## config.mk

```make
export PLATFORM = asap7
export DESIGN_NAME = contador_minutos_horas_flat
export DESIGN_NICKNAME = d
export VERILOG_FILES = /design/src/rtl/contador_minutos_horas_pkg.sv /design/src/rtl/contador_minutos_horas_if.sv /design/src/rtl/contador_minutos_horas_bcd_par.sv /design/src/rtl/contador_minutos_horas.sv /design/src/flat_wrapper.sv
export SDC_FILE = /design/constraint.sdc
export NUM_CORES = 1
export LEC_CHECK = 0
export ABC_AREA = 1
export BUFFER_PORTS_ARGS = -buffer_cell BUFx4_ASAP7_75t_R
export CORE_MARGIN = 2
export CORE_UTILIZATION = 49
export CORNER = TC
export CTS_CLUSTER_DIAMETER = 8
export DETAILED_ROUTE_END_ITERATION = 8
export PLACE_DENSITY = 0.76
export SKIP_LAST_GASP = 1
export SYNTH_ARGS = -nofsm -noshare
export SYNTH_HDL_FRONTEND = slang
export SYNTH_SLANG_ARGS = --single-unit
```

## constraint.sdc

```tcl
# times in ps, capacitances in fF
create_clock -name clk -period 220 [get_ports clk]
set_input_delay 11 -clock clk [delete_from_list [all_inputs] [get_ports clk]]
set_output_delay 11 -clock clk [all_outputs]
set_load 3 [all_outputs]
```

## src/rtl/contador_minutos_horas_pkg.sv

```systemverilog
// Shared clock-stage package: FSM state type, digit limits and a BCD helper.
// Used by contador_minutos_horas (optional 12-hour build via FORMATO_12H_EN).
package relogio_pkg;

  typedef enum logic [0:0] {
    CONTANDO = 1'b0,
    AJUSTE   = 1'b1
  } estado_ajuste_t;

  localparam int MIN_DEZENA_MAX = 5;
  localparam int HORA_MAX_24    = 23;
  localparam int HORA_MAX_12    = 12;
  localparam int MIN_MAX        = MIN_DEZENA_MAX * 10 + 9;

  function automatic logic [7:0] bcd8(input int v);
    logic [3:0] t;
    logic [3:0] u;
    t = 4'(v / 10);
    u = 4'(v % 10);
    return {t, u};
  endfunction

endpackage

```

## src/rtl/contador_minutos_horas_if.sv

```systemverilog
// Control/display bundle between the minutes/hours stage and its environment.
// The pm signal exists only when FORMATO_12H_EN is defined.
interface contador_minutos_horas_if;
  logic       enable;
  logic       modo_ajuste;
  logic       inc_min;
  logic       inc_hora;
  logic [3:0] min_unidade;
  logic [2:0] min_dezena;
  logic [3:0] hora_unidade;
  logic [1:0] hora_dezena;
  logic       carry_dia;
  logic       ajustando;
`ifdef FORMATO_12H_EN
  logic       pm;

  modport master (
    output enable, modo_ajuste, inc_min, inc_hora,
    input  min_unidade, min_dezena, hora_unidade, hora_dezena,
    input  carry_dia, ajustando, pm
  );
  modport slave (
    input  enable, modo_ajuste, inc_min, inc_hora,
    output min_unidade, min_dezena, hora_unidade, hora_dezena,
    output carry_dia, ajustando, pm
  );
`else
  modport master (
    output enable, modo_ajuste, inc_min, inc_hora,
    input  min_unidade, min_dezena, hora_unidade, hora_dezena,
    input  carry_dia, ajustando
  );
  modport slave (
    input  enable, modo_ajuste, inc_min, inc_hora,
    output min_unidade, min_dezena, hora_unidade, hora_dezena,
    output carry_dia, ajustando
  );
`endif
endinterface

```

## src/rtl/contador_minutos_horas_bcd_par.sv

```systemverilog
// Two-digit BCD counter: steps on inc, wraps from limit back to LOW.
// wrap flags a limit crossing only while carry_en is high.
module contador_bcd_par #(
  parameter int         TW      = 3,
  parameter logic [7:0] LOW     = 8'h00,
  parameter logic [7:0] RST_VAL = 8'h00
) (
  input  logic          clk,
  input  logic          rst,
  input  logic          inc,
  input  logic          carry_en,
  input  logic [7:0]    limit,
  output logic [3:0]    units,
  output logic [TW-1:0] tens,
  output logic          wrap
);
  logic [3:0]    r_units;
  logic [TW-1:0] r_tens;
  logic          w_at_limit;

  assign w_at_limit = ({{(4-TW){1'b0}}, r_tens} == limit[7:4]) && (r_units == limit[3:0]);
  assign wrap       = inc & carry_en & w_at_limit;
  assign units      = r_units;
  assign tens       = r_tens;

  always_ff @(posedge clk) begin
    if (rst) begin
      r_units <= RST_VAL[3:0];
      r_tens  <= RST_VAL[TW+3:4];
    end else if (inc) begin
      if (w_at_limit) begin
        r_units <= LOW[3:0];
        r_tens  <= LOW[TW+3:4];
      end else if (r_units == 4'd9) begin
        r_units <= 4'd0;
        r_tens  <= r_tens + TW'(1);
      end else begin
        r_units <= r_units + 4'd1;
      end
    end
  end

endmodule

```

## src/rtl/contador_minutos_horas.sv

```systemverilog
// Minutes/hours stage: counts seconds carries, set mode, day-rollover pulse.
// Define FORMATO_12H_EN for 12-hour display (12,01..11) with a pm flag.
module contador_minutos_horas
  import relogio_pkg::*;
(
  input  logic clk,
  input  logic rst,
  contador_minutos_horas_if.slave bus
);
  estado_ajuste_t r_estado;
  logic           r_carry_dia;
  logic           w_contando;
  logic           w_inc_min;
  logic           w_inc_hora;
  logic           w_min_wrap;
  logic           w_hora_wrap;
  logic           w_carry_dia;
  logic [3:0]     w_hora_u;
  logic [1:0]     w_hora_t;

  assign w_contando = (r_estado == CONTANDO);
  // Count mode takes the seconds carry, set mode takes the buttons.
  assign w_inc_min  = w_contando ? bus.enable : bus.inc_min;
  assign w_inc_hora = w_min_wrap | (~w_contando & bus.inc_hora);

  always_ff @(posedge clk) begin
    if (rst) begin
      r_estado    <= CONTANDO;
      r_carry_dia <= 1'b0;
    end else begin
      r_estado    <= bus.modo_ajuste ? AJUSTE : CONTANDO;
      r_carry_dia <= w_carry_dia;
    end
  end

  contador_bcd_par #(.TW(3), .LOW(8'h00), .RST_VAL(8'h00)) u_min (
    .clk(clk), .rst(rst), .inc(w_inc_min), .carry_en(w_contando),
    .limit(bcd8(MIN_MAX)), .units(bus.min_unidade), .tens(bus.min_dezena),
    .wrap(w_min_wrap)
  );

`ifdef FORMATO_12H_EN
  logic r_pm;
  logic w_hora_onze;

  assign w_hora_onze = (w_hora_t == 2'd1) && (w_hora_u == 4'd1);
  // 11 -> 12 is where the half-day flips; the 11 PM carry ends the day.
  assign w_carry_dia = w_min_wrap & w_hora_onze & r_pm;

  always_ff @(posedge clk) begin
    if (rst) begin
      r_pm <= 1'b0;
    end else if (w_inc_hora && w_hora_onze) begin
      r_pm <= ~r_pm;
    end else begin
      r_pm <= r_pm;
    end
  end

  assign bus.pm = r_pm;

  contador_bcd_par #(.TW(2), .LOW(8'h01), .RST_VAL(8'h12)) u_hora (
    .clk(clk), .rst(rst), .inc(w_inc_hora), .carry_en(1'b0),
    .limit(bcd8(HORA_MAX_12)), .units(w_hora_u), .tens(w_hora_t),
    .wrap(w_hora_wrap)
  );
`else
  assign w_carry_dia = w_hora_wrap;

  contador_bcd_par #(.TW(2), .LOW(8'h00), .RST_VAL(8'h00)) u_hora (
    .clk(clk), .rst(rst), .inc(w_inc_hora), .carry_en(w_contando),
    .limit(bcd8(HORA_MAX_24)), .units(w_hora_u), .tens(w_hora_t),
    .wrap(w_hora_wrap)
  );
`endif

  assign bus.hora_unidade = w_hora_u;
  assign bus.hora_dezena  = w_hora_t;
  assign bus.carry_dia    = r_carry_dia;
  assign bus.ajustando    = (r_estado == AJUSTE);

endmodule
```

## src/flat_wrapper.sv

```systemverilog
// flat-port wrapper written by rule: the top's interface ports become plain ports
module contador_minutos_horas_flat import relogio_pkg::*;
  (clk, rst, bus_enable, bus_modo_ajuste, bus_inc_min, bus_inc_hora, bus_min_unidade, bus_min_dezena, bus_hora_unidade, bus_hora_dezena, bus_carry_dia, bus_ajustando);
  contador_minutos_horas_if bus_i ();
  input  logic clk;
  input  logic rst;
  input wire logic [$bits(bus_i.enable)-1:0] bus_enable;
  input wire logic [$bits(bus_i.modo_ajuste)-1:0] bus_modo_ajuste;
  input wire logic [$bits(bus_i.inc_min)-1:0] bus_inc_min;
  input wire logic [$bits(bus_i.inc_hora)-1:0] bus_inc_hora;
  output wire logic [$bits(bus_i.min_unidade)-1:0] bus_min_unidade;
  output wire logic [$bits(bus_i.min_dezena)-1:0] bus_min_dezena;
  output wire logic [$bits(bus_i.hora_unidade)-1:0] bus_hora_unidade;
  output wire logic [$bits(bus_i.hora_dezena)-1:0] bus_hora_dezena;
  output wire logic [$bits(bus_i.carry_dia)-1:0] bus_carry_dia;
  output wire logic [$bits(bus_i.ajustando)-1:0] bus_ajustando;
  assign bus_i.enable = bus_enable;
  assign bus_i.modo_ajuste = bus_modo_ajuste;
  assign bus_i.inc_min = bus_inc_min;
  assign bus_i.inc_hora = bus_inc_hora;
  assign bus_min_unidade = bus_i.min_unidade;
  assign bus_min_dezena = bus_i.min_dezena;
  assign bus_hora_unidade = bus_i.hora_unidade;
  assign bus_hora_dezena = bus_i.hora_dezena;
  assign bus_carry_dia = bus_i.carry_dia;
  assign bus_ajustando = bus_i.ajustando;
  contador_minutos_horas u_core (.clk(clk), .rst(rst), .bus(bus_i));
endmodule
```

* After elaboration in Yosys (flattened, before gate mapping) *
Cells that the tools add are included.

word-level totals
  register bits = 15
  output and inout port bits = 15

cells by class
  add/subtract/negate cells = 4
  eq/ne operators = 5
  multiplexer cells = 10
  bitwise operators = 7
  reductions and logical operators = 6

operators with widths
  operator             count
  $mux 4               4
  $add 4x1->4 const B  2
  $eq 4x4->1 const B   2
  $mux 3               2
  $and 1x1->1          5
  $eq 4x2->1 const B   1
  $mux 2               2
  $reduce_and 2->1     2
  $reduce_bool 2->1    2
  $add 3x1->3 const B  1
  $eq 3x3->1 const B   1
  $add 2x1->2 const B  1
  $eq 2x2->1 const B   1
  $logic_and 1x1->1    2
  $mux 1               2
  $not 1->1            1
  $or 1x1->1           1

* Longest topological paths before layout *
Gate-level depths: netlist of the first run.

  depth in word-level cells = 6
  gate-level depth with buffers = 8
  gate-level depth less buffers = 8

* Cells and area by module *
From an unflattened synthesis of the first run, not the netlist that was laid out.

second synthesis, totals
  cells, all modules = 173
  area total of the unflattened synthesis = 22.278 µm²

modules (own cells, without submodules)
  module                             times used  cells an instance  area each (µm²)  sequential area each (µm²)
  contador_bcd_par at u_core.u_min   1           93                 12.174           2.041
  contador_bcd_par at u_core.u_hora  1           64                 8.456            1.750
  contador_minutos_horas             1           16                 1.648            0.583

* Worst setup path before layout of the first run *
No wires, ideal clock.

  path type = reg-to-reg
  start = register u_core.u_hora.r_units[0], in the netlist u_core.u_hora.units[0]
  end = register u_core.u_hora.r_tens[1], in the netlist u_core.u_hora.tens[1]
  data arrival time = 197.4 ps
  required time = 198.4 ps
  path slack = 1.1 ps
  stages on the path, launching flop included = 9
  buffers on the path = 0
  clock period less this slack = 218.9 ps
  cell sequence = DFFHQNx1 INVx4 NAND2x2 NOR2x2 INVx2 OAI21x1 INVx2 OAI21x1 AOI21x1

between the ends
  cells in the longest elaborated chain, start to end = 4
  elaborated cells between the ends (all ways) = 6
  classes of those cells = eq/ne: 2; mux: 1; reduce/logical: 3

ends and longest elaborated chain
  item                                line                                  text
  start: declaration                  contador_minutos_horas_bcd_par.sv:17  logic [3:0] r_units;
  start signal: assignment            contador_minutos_horas_bcd_par.sv:28  r_units <= RST_VAL[3:0];
  start signal: assignment            contador_minutos_horas_bcd_par.sv:32  r_units <= LOW[3:0];
  start signal: assignment            contador_minutos_horas_bcd_par.sv:38  r_units <= r_units + 4'd1;
  $eq 4x2->1                          contador_minutos_horas_bcd_par.sv:21  assign w_at_limit = ({{(4-TW){1'b0}}, r_tens} == limit[7:4]) && (r_units == limit[3:0]);
  $logic_and 1x1->1                   contador_minutos_horas_bcd_par.sv:21
  $reduce_bool 2->1 (no source line)  -
  $reduce_and 2->1 (no source line)   -
  end signal: assignment              contador_minutos_horas_bcd_par.sv:29  r_tens <= RST_VAL[TW+3:4];
  end signal: assignment              contador_minutos_horas_bcd_par.sv:33  r_tens <= LOW[TW+3:4];
  end signal: assignment              contador_minutos_horas_bcd_par.sv:36  r_tens <= r_tens + TW'(1);
  end: declaration                    contador_minutos_horas_bcd_par.sv:18  logic [TW-1:0] r_tens;

Parallel ways exist; a longest one is shown, timed or not.
A chain may end at the register's enable or synchronous reset.

* Worst setup path in the final report of the first run *
  start = register u_core.r_estado, in the netlist u_core.bus.ajustando
  end = register u_core.u_min.r_tens[2], in the netlist u_core.u_min.tens[2]

between the ends
  cells in the longest elaborated chain, start to end = 2

ends and longest elaborated chain
  item                               line                                  text
  start: declaration                 contador_minutos_horas.sv:10          estado_ajuste_t r_estado;
  start signal: assignment           contador_minutos_horas.sv:31          r_estado <= bus.modo_ajuste ? AJUSTE : CONTANDO;
  $mux 1                             contador_minutos_horas.sv:23          assign w_inc_min = w_contando ? bus.enable : bus.inc_min;
  $reduce_and 2->1 (no source line)  -
  end signal: assignment             contador_minutos_horas_bcd_par.sv:29
  end signal: assignment             contador_minutos_horas_bcd_par.sv:33
  end signal: assignment             contador_minutos_horas_bcd_par.sv:36
  end: declaration                   contador_minutos_horas_bcd_par.sv:18

No other way between the ends.

==> results of run 1 <==
==> worst reg2reg max path, stage by stage (launching register included) <==
cell      delay (ps)
DFFHQNx1          68
NAND2x2           20
INVx2             11
AOI21x1           34
NOR2x2            27
AO21x1            33
AOI21x1           15
==> layout by cell type (no fill, tap or decap), drive strengths merged, types with 2 or more instances in the layout <==
cell type | Yosys | final
NAND3 | 4 | 4
AO21 | 4 | 4
AND2 | 2 | 2
DFFHQN | 15 | 15
XOR2 | 3 | 3
OR3 | 4 | 4
NOR2 | 11 | 11
NOR3 | 2 | 2
BUF | 1 | 41
OAI21 | 4 | 4
AND3 | 3 | 3
AOI21 | 13 | 13
INV | 25 | 25
NAND2 | 18 | 18
==> what timing repair did <==
| action | 4_1_cts | 5_1_grt |
|---|---|---|
| gates resized for setup | 0 | 3 |
| setup buffers | 0 | 4 |
| endpoints found under the hold margin | 8 | 0 |
| hold buffers | 2 | 0 |
| endpoints found under the setup margin | 0 | 12 |
==> layer usage <==
metal / global-route usage (%) / vias to the layer above / part of all wire, %
M5: 1.04 / 0 / 3.7
M1: - / 423 / -
M3: 8.25 / 41 / 52
M6: 0 / 0 / 0
M4: 1.63 / 15 / 6.6
M7: 0 / - / 0
M2: 7.66 / 528 / 38
==> per-stage QoR <==
step / total power, uW / setup TNS (ps)
after floorplan: 103 / 0
after global placement: 113 / 0
after detailed placement: 113 / -0.528
after CTS: 155 / 0
after global routing: 161 / -14.7
final: 157 / 0
==> layout make-up <==
cell class	instances	area (sq um)
tap	36	1.05
fill	136	6.50
inverter	25	1.31
timing repair buffer	37	3.62
multi-input combinational	71	8.05
clock buffer	4	0.292
sequential	15	4.37
==> kinds of logic (layout without fill, tap and decap cells) <==
group                     Yosys count  after routing
AOI/OAI and AO/OA                  21             21
xor gates and xnor gates            4              4
and+or+nand+nor                    46             46
DFF                                15             15
buffers and inverters              26             66
==> state kept, by name, summed over array words and instances (netlist names) <==
signal	count
u_core.u_hora.tens	2
u_core.bus.carry_dia	1
u_core.u_min.tens	3
u_core.u_hora.units	4
u_core.bus.ajustando	1
u_core.u_min.units	4
==> report_power, final <==
part           switching, uW  total (uW)  leakage (uW)  internal, uW
Clock                   26.4        45.0      0.000273          18.5
Sequential              2.28        84.6       0.00331          82.3
Combinational           14.5        27.1        0.0159          12.6
==> path summary, 6_finish.rpt <==
kind | to
hold reg to reg | u_core.u_min.tens[0]$_SDFFE_PP0P_
setup / recovery | u_core.u_min.tens[2]$_SDFFE_PP0P_
hold / removal | u_core.bus.ajustando$_SDFF_PP0_
setup reg to reg | u_core.u_min.tens[2]$_SDFFE_PP0P_
==> flow_summary.toml, run 1 <==
[outcome]
status = "completed"

[routing]
antenna_left = 0
dr.pass1.iters = 2
dr_wl_m3_um = 141
drt_iter0_markers = 8
drc = 0
dr_wl_m4_um = 18
vias_per_cell = 5.36
vias = 1007
wl_per_cell_um = 1.45
drt_wl_total_um = 272
m2_length_um = 102

[synth]
yosys-top-cells-count = "16 x INVx1, 16 x NAND2x1, 15 x DFFHQNx1, 13 x AOI21x1, 8 x NOR2x1"
synthAdderAreaFrac_pct = 0
async_flop_share_pct = 0
synth_top_area_share_pct = 32.1
avgSynthCellArea_sq_um = 0.122
ys_warn_count = 1
syn_inst = 112
synthesis.nets = 118
synth_xor_area_share_pct = 4.81
synth_comb_area_leader = "simple AND/OR/NAND/NOR gates"
synth.area.top_cells = "DFFHQNx1 32%, AOI21x1 11%, NAND2x1 10%"
synth_compound_area_share_pct = 17.1
synth-simple-area-share_pct = 36.1
ys.flop_type = "DFFHQNx1"
synth_area_leader_cell = "DFFHQNx1"
seq_area_frac_synth_pct = 32.1
synth_area_sq_um = 13.6
ys_types = 23
ys_ff_latch = 15

[final_layout]
drive_above_1_share_pct = 42.8
diodes = 0
area_delta_synth_final_pct = 37.0
final_area_sq_um = 18.7
final_core_util_pct = 74.2
fin_nets = 159
fin_cells = 188

[hold_path]
hp-class = "in -> reg"
min-delay-start = "bus_modo_ajuste"
min_path_cells = 3

[setup_path]
r2r-start = "u_core.bus.ajustando$_SDFF_PP0_"
r2r_slack_ps = 3
worst_path_max_delay_cell = "DFFHQNx1"
cp-end-kind = "register"
path_common_cell = "AOI21x1"
startpoint_type = "register"
critical_path_class = "reg -> reg"
crit_arrival_ps = 250
path_buf_inv = 1
critPathRequiredTime_ps = 253
path_max_fanout = 6
path_cells = "NAND2x2 > INVx2 > AOI21x1 > NOR2x2 > AO21x1 > AOI21x1"
cp_top_family = "compound AO/OA/AOI/OAI gates"
rr_worst_depth = 6
critical_path.startpoint = "u_core.bus.ajustando$_SDFF_PP0_"
worstSetupPathDepth = 6
critPathMaxStageDelay_ps = 68

[place]
io_buffers = 20
dpl.cell_count = 178
pre_cts_slack_ps = -0.345
dp_hpwl_um = 226
placed_area_sq_um = 17.7
gp_congestion = 0.500

[sta]
finalWorstPathRequiredPeriod_ps = 217
tightestPinTransition_ps = 60.6
rsz0062_at_grt = "true"
final-hold-violation-count = 0
max_freq_mhz = 4610
hold_slack_ps = 9.66
setup_violations = 0
finalCritPeriodShare_pct = 98.7
slew_headroom_pct = 81.1
drv_slew = 0
finClkSkew_ps = 1.89
fin_ws_ps = 2.85

[clocking]
root_buffer = "BUFx2"
clk_pin_slew_ps = 27
h-tree-depth = 1
clock-sinks = 15
cts_buffers = 3
clk_latency_ps = 42
cts_tree = "done"
clockBufferDepth = 2

[floorplanning]
ios = 21
core-area_sq_um = 25.2
start_util_pct = 54.2
fp.dieH_um = 9.28
die_w_um = 9.28
die_area_sq_um = 86.1
rows = 18

[power]
vdd_drop_max_mv = 4.79
p_per_area_nw_per_um2 = 8390
p_leak_uw = 0.0195

[run]
max_cap_viol_count = 0

[grt]
grt.total_usage_pct = 3.86
grt_pass1_wl_um = 438
grt_max_degree = 13
grt_pass1_vias = 990
grt-ovfl-total = 0
(Power assumes the default switching activity.)
==> inputs of run 2 (changes only) <==
--- a/config.mk
+++ b/config.mk
@@ -8,11 +8,11 @@
 export ABC_AREA = 1
 export BUFFER_PORTS_ARGS = -buffer_cell BUFx4_ASAP7_75t_R
 export CORE_MARGIN = 2
-export CORE_UTILIZATION = 49
+export CORE_UTILIZATION = 33
 export CORNER = TC
 export CTS_CLUSTER_DIAMETER = 8
 export DETAILED_ROUTE_END_ITERATION = 8
-export PLACE_DENSITY = 0.76
+export PLACE_DENSITY = 0.56
 export SKIP_LAST_GASP = 1
 export SYNTH_ARGS = -nofsm -noshare
 export SYNTH_HDL_FRONTEND = slang
==> run 2 against run 1 <==
Effect of this change: total power rose by 9.1%; maximum frequency rose by 2.0%; final cell count rose by 2.7%; sequential power barely moved; non-clock buffer count fell by 5; core utilization fell by 28 points; worst hold slack got worse by 2.7 ps; combinational power fell by 5%; cell area fell by 1.5%; largest cell class unchanged.
==> flow_summary.toml, run 2 (synthesis gave the netlist of run 1 again) <==
[outcome]
status = "completed"

[floorplanning]
ios = 21
rows = 23
die_w_um = 10.4
core-area_sq_um = 39.6
start_util_pct = 34.5
fp.dieH_um = 10.4
die_area_sq_um = 109

[setup_path]
cp-end-kind = "register"
rr_worst_depth = 7
critPathRequiredTime_ps = 250
crit_arrival_ps = 243
startpoint_type = "register"
path_max_fanout = 5
r2r-start = "u_core.u_min.tens[1]$_SDFFE_PP0P_"
critical_path_class = "reg -> reg"
r2r_slack_ps = 7
worstReg2RegEnd = "u_core.u_hora.units[3]$_SDFFE_PP0P_"

[routing]
wl_per_cell_um = 1.30
drc = 0
vias = 936
vias_per_cell = 4.85
dr.pass1.iters = 2
antenna_left = 0
drt_iter0_markers = 6
drt_wl_total_um = 250

[final_layout]
final_common_cell = "BUFx4"
area_delta_synth_final_pct = 34.9
fin_cells = 193
diodes = 0
fin_nets = 154
layout_common_cells = "20 x BUFx4, 16 x INVx1, 16 x NAND2x1, 14 x DFFHQNx1, 13 x AOI21x1"
final_core_util_pct = 46.5
drive_above_1_share_pct = 39.5

[grt]
grt_max_degree = 13
grt_pass1_wl_um = 431
grt.total_usage_pct = 3.02
grt-ovfl-total = 0
grt_pass1_vias = 976

[place]
pre_cts_slack_ps = 4.46
dpl.cell_count = 187
dp_hpwl_um = 213
gp_congestion = 0.493
io_buffers = 20

[sta]
fin_ws_ps = 7.10
finalWorstPathRequiredPeriod_ps = 213
rsz0062_at_grt = "true"
setup_tns_ps = 0
max_freq_mhz = 4700
setup_violations = 0
finalCritPeriodShare_pct = 96.8
drv_slew = 0
final-hold-violation-count = 0
tightestPinTransition_ps = 58.8
finClkSkew_ps = 4.35
slew_headroom_pct = 81.6

[power]
switching_share_pct = 25.7
combPwrFrac_pct = 15.1
p_int_uw = 127
p_per_area_nw_per_um2 = 9280
p_leak_uw = 0.0184
power_frac_clock_pct = 35.6
switchingPower_uw = 43.9
p_total_uw = 171
vdd_drop_max_mv = 3.54
seqPwrFrac_pct = 49.3

[clocking]
cts_buffers = 3
clockBufferDepth = 2
cts_tree = "done"
clk_latency_ps = 45
cts_setup_buffers = 0
h-tree-depth = 1
root_buffer = "BUFx2"
clock-sinks = 15
clk_pin_slew_ps = 30

[hold_path]
min-delay-start = "bus_modo_ajuste"
min_path_cells = 3
hp-class = "in -> reg"
worstHoldEndpoint = "u_core.bus.ajustando$_SDFF_PP0_"

[run]
max_cap_viol_count = 0
run 2: how the worst max path moves through the flow:
stage	slack, ps	endpoint	cells past startpoint	from
after global routing	-3	u_core.u_hora.units[3]$_SDFFE_PP0P_	7	u_core.u_min.tens[1]$_SDFFE_PP0P_
final	7	u_core.u_hora.units[3]$_SDFFE_PP0P_	7	u_core.u_min.tens[1]$_SDFFE_PP0P_
after floorplan	1	u_core.u_hora.tens[1]$_SDFFE_PP0P_	8	u_core.u_hora.units[0]$_SDFFE_PP0P_
after detailed placement	4	u_core.u_min.units[1]$_SDFFE_PP0P_	6	u_core.bus.ajustando$_SDFF_PP0_
after CTS	3	u_core.u_hora.units[2]$_SDFFE_PP0P_	6	u_core.u_min.tens[0]$_SDFFE_PP0P_
after global placement	5	u_core.u_hora.tens[0]$_SDFFE_PP0P_	6	u_core.u_min.tens[0]$_SDFFE_PP0P_
run 2: final cells by class:
type	instances	area, sq um
clock buffer	4	0.423
tap	46	1.34
multi-input combinational	71	7.92
timing repair buffer	32	3.06
inverter	25	1.28
sequential	15	4.39
fill	207	21.2
run 2: through the flow:
step	hold WS (ps)	cell area [sq um]
floorplan	18.0	13.6
global placement	43.4	17.8
detailed placement	43.2	17.8
CTS	5.53	18.4
global route	4.08	18.4
finish	6.99	18.4
run 2: critical path, cell delays in order, from the launching register on:
cell,delay (ps)
DFFHQNx1,78
INVx4,17
NOR3x2,14
NAND2x1,12
OAI21x1,20
BUFx3,32
NAND3x1,12
AOI21x1,13
run 2: layer usage:
metal  global-route usage, %  up-vias  wire length [um]
M1                         -      415                 -
M2                      5.88      476                98
M3                      6.11       31               126
M4                      1.36       14                13
M5                      1.32        0                11
M6                         0        0                 0
M7                         0        -                 0
run 2: power groups by stage:
stage                     sequential (uW)  clock (uW)  combinational (uW)
final                                84.3        60.9                25.7
after global routing                 84.4        64.3                27.2
after CTS                            84.3        62.2                26.2
after detailed placement             87.8           0                25.5
after global placement               87.8           0                25.5
after floorplan                      88.6           0                14.5
run 2: timing repair:
item | 4_1_cts | 5_1_grt
endpoints found under the hold margin | 8 | 0
hold buffers | 2 | 0
setup endpoints to repair | 0 | 8
gates resized for setup | 0 | 1
==> inputs of run 3 (changes only) <==
--- a/config.mk
+++ b/config.mk
@@ -6,7 +6,7 @@
 export NUM_CORES = 1
 export LEC_CHECK = 0
 export ABC_AREA = 1
-export BUFFER_PORTS_ARGS = -buffer_cell BUFx4_ASAP7_75t_R
+export BUFFER_PORTS_ARGS = -buffer_cell BUFx2_ASAP7_75t_R
 export CORE_MARGIN = 2
 export CORE_UTILIZATION = 33
 export CORNER = TC
==> constraint.sdc (replaced) <==
# times in ps, capacitances in fF
create_clock -name clk -period 190 [get_ports clk]
set_input_delay 9.5 -clock clk [delete_from_list [all_inputs] [get_ports clk]]
set_output_delay 9.5 -clock clk [all_outputs]
set_load 3 [all_outputs]
==> run 3 against run 2 <==
Effect of this change: the flow now finishes with violations (setup timing); combinational power is 28% higher; clock power is 12% lower; core utilization is 5.3 points higher; global-route usage is 0.19 points higher; total power is 7.8% higher; final cell count is 12% higher; critical path type unchanged; die area stayed put; flip-flop and latch count stayed put; setup slack worse by 29 ps; first-iteration DRC count is 33% lower; critical path depth stayed put.
==> flow_summary.toml, run 3 (synthesis gave the netlist of run 1 again) <==
[place]
gp_congestion = 0.488
dpl.cell_count = 203
io_buffers = 20
dp_hpwl_um = 225

[sta]
max_freq_mhz = 4730
finClkSkew_ps = 2.24
final-hold-violation-count = 0
drv_slew = 0
tightestPinTransition_ps = 58.9
setup_violations = 13
finalCritPeriodShare_pct = 111
fin_ws_ps = -21.5
finalWorstPathRequiredPeriod_ps = 211
slew_headroom_pct = 81.6
rsz0062_at_grt = "true"

[final_layout]
seq_area_sq_um = 4.40
drive_above_1_share_pct = 51.2
fin_nets = 177
layout_common_cells = "28 x BUFx3, 21 x BUFx2, 15 x NAND2x1"
area_delta_synth_final_pct = 50.2
final_common_cell = "BUFx3"
diodes = 0
multi_input_area_sq_um = 8.03
n_fill_cell = 228
fin_cells = 216
final_core_util_pct = 51.8

[setup_path]
critical_path_class = "reg -> reg"
crit_arrival_ps = 242
critPathRequiredTime_ps = 221
cp-end-kind = "register"
startpoint_type = "register"
path_max_fanout = 3
r2r_slack_ps = -21

[clocking]
clockBufferDepth = 2
cts_buffers = 3
root_buffer = "BUFx2"
h-tree-depth = 1
clk_pin_slew_ps = 29
cts_tree = "done"
clock-sinks = 15
clk_latency_ps = 44

[floorplanning]
die_w_um = 10.4
core-area_sq_um = 39.6
ios = 21
fp.dieH_um = 10.4
rows = 23
die_area_sq_um = 109
start_util_pct = 34.5

[routing]
drc = 0
dr.pass1.iters = 2
antenna_left = 0
vias_per_cell = 4.83
drt_wl_total_um = 271
wl_per_cell_um = 1.25
vias = 1043
drt_iter0_markers = 4

[grt]
grt_max_degree = 9
grt_pass1_wl_um = 459
grt_pass1_vias = 1016
grt-ovfl-total = 0
grt.total_usage_pct = 3.21

[run]
max_cap_viol_count = 0

[power]
vdd_drop_max_mv = 2.62
p_per_area_nw_per_um2 = 8990
p_leak_uw = 0.0231

[outcome]
status = "finished, violations left"
violations = "setup timing"

[hold_path]
hp-class = "in -> reg"
run 3: changes by cell type in the layout (fill, tap and decap cells not counted), sizes merged:
cell	delta
BUF	+23
run 3: routing by layer:
metal / share of wire [%] / track usage, % / routed length (um) / up-vias
M6: 0 / 0 / 0 / 0
M7: 0 / 0 / 0 / -
M1: - / - / - / 461
M3: 48 / 6.03 / 130 / 29
M2: 42 / 7.05 / 114 / 539
M4: 5.5 / 1.06 / 15 / 14
M5: 4.1 / 1.47 / 11 / 0
run 3: through the flow:
step	hold WS [ps]	total power (uW)	TNS, ps	setup WS, ps	area, sq um
3_5_place_dp	33.8	132	-237	-22.2	18.8
2_1_floorplan	16.5	120	-240	-21.3	13.7
6_report	13.1	184	-235	-21.5	20.5
4_1_cts	12.8	184	-246	-22.0	19.6
3_3_place_gp	34.2	132	-211	-19.0	18.8
5_1_grt	14.0	190	-357	-30.7	20.5
run 3: worst paths after layout:
check                                      from                             endpoint  cells after the start
max reg2reg  u_core.u_min.units[3]$_SDFFE_PP0P_  u_core.u_hora.units[2]$_SDFFE_PP0P_                      7
min                                         rst   u_core.u_min.units[2]$_SDFFE_PP0P_                      4
max          u_core.u_min.units[3]$_SDFFE_PP0P_  u_core.u_hora.units[2]$_SDFFE_PP0P_                      7
min reg2reg  u_core.u_min.units[2]$_SDFFE_PP0P_   u_core.u_min.units[2]$_SDFFE_PP0P_                      2
run 3: report_power, final:
part / switching [uW] / internal, uW
sequential: 2.42 / 95.4
combinational: 17.4 / 15.3
clock: 32.2 / 21.5
run 3: final cells by class:
class	instances	share of cell area [%]
sequential	15	21.5
inverter	25	6.54
timing repair buffer	55	24.8
clock buffer	4	1.42
tap	46	6.54
multi-input combinational	71	39.2
run 3: critical path, stage by stage (launching register included):
cell and delay [ps]:
DFFHQNx1 65, NOR2x1 19, NAND3x1 18, BUFx6f 23, OAI21x1 23, BUFx3 27, NAND2x1 11, AOI21x1 11
run 3: what timing repair did:
item                                   4_1_cts  5_1_grt
gates resized for setup                      8       14
hold buffers                                 4        0
pin swaps                                    3        1
setup endpoints to repair                   18       21
setup buffers                                1        4
endpoints found under the hold margin        8        0
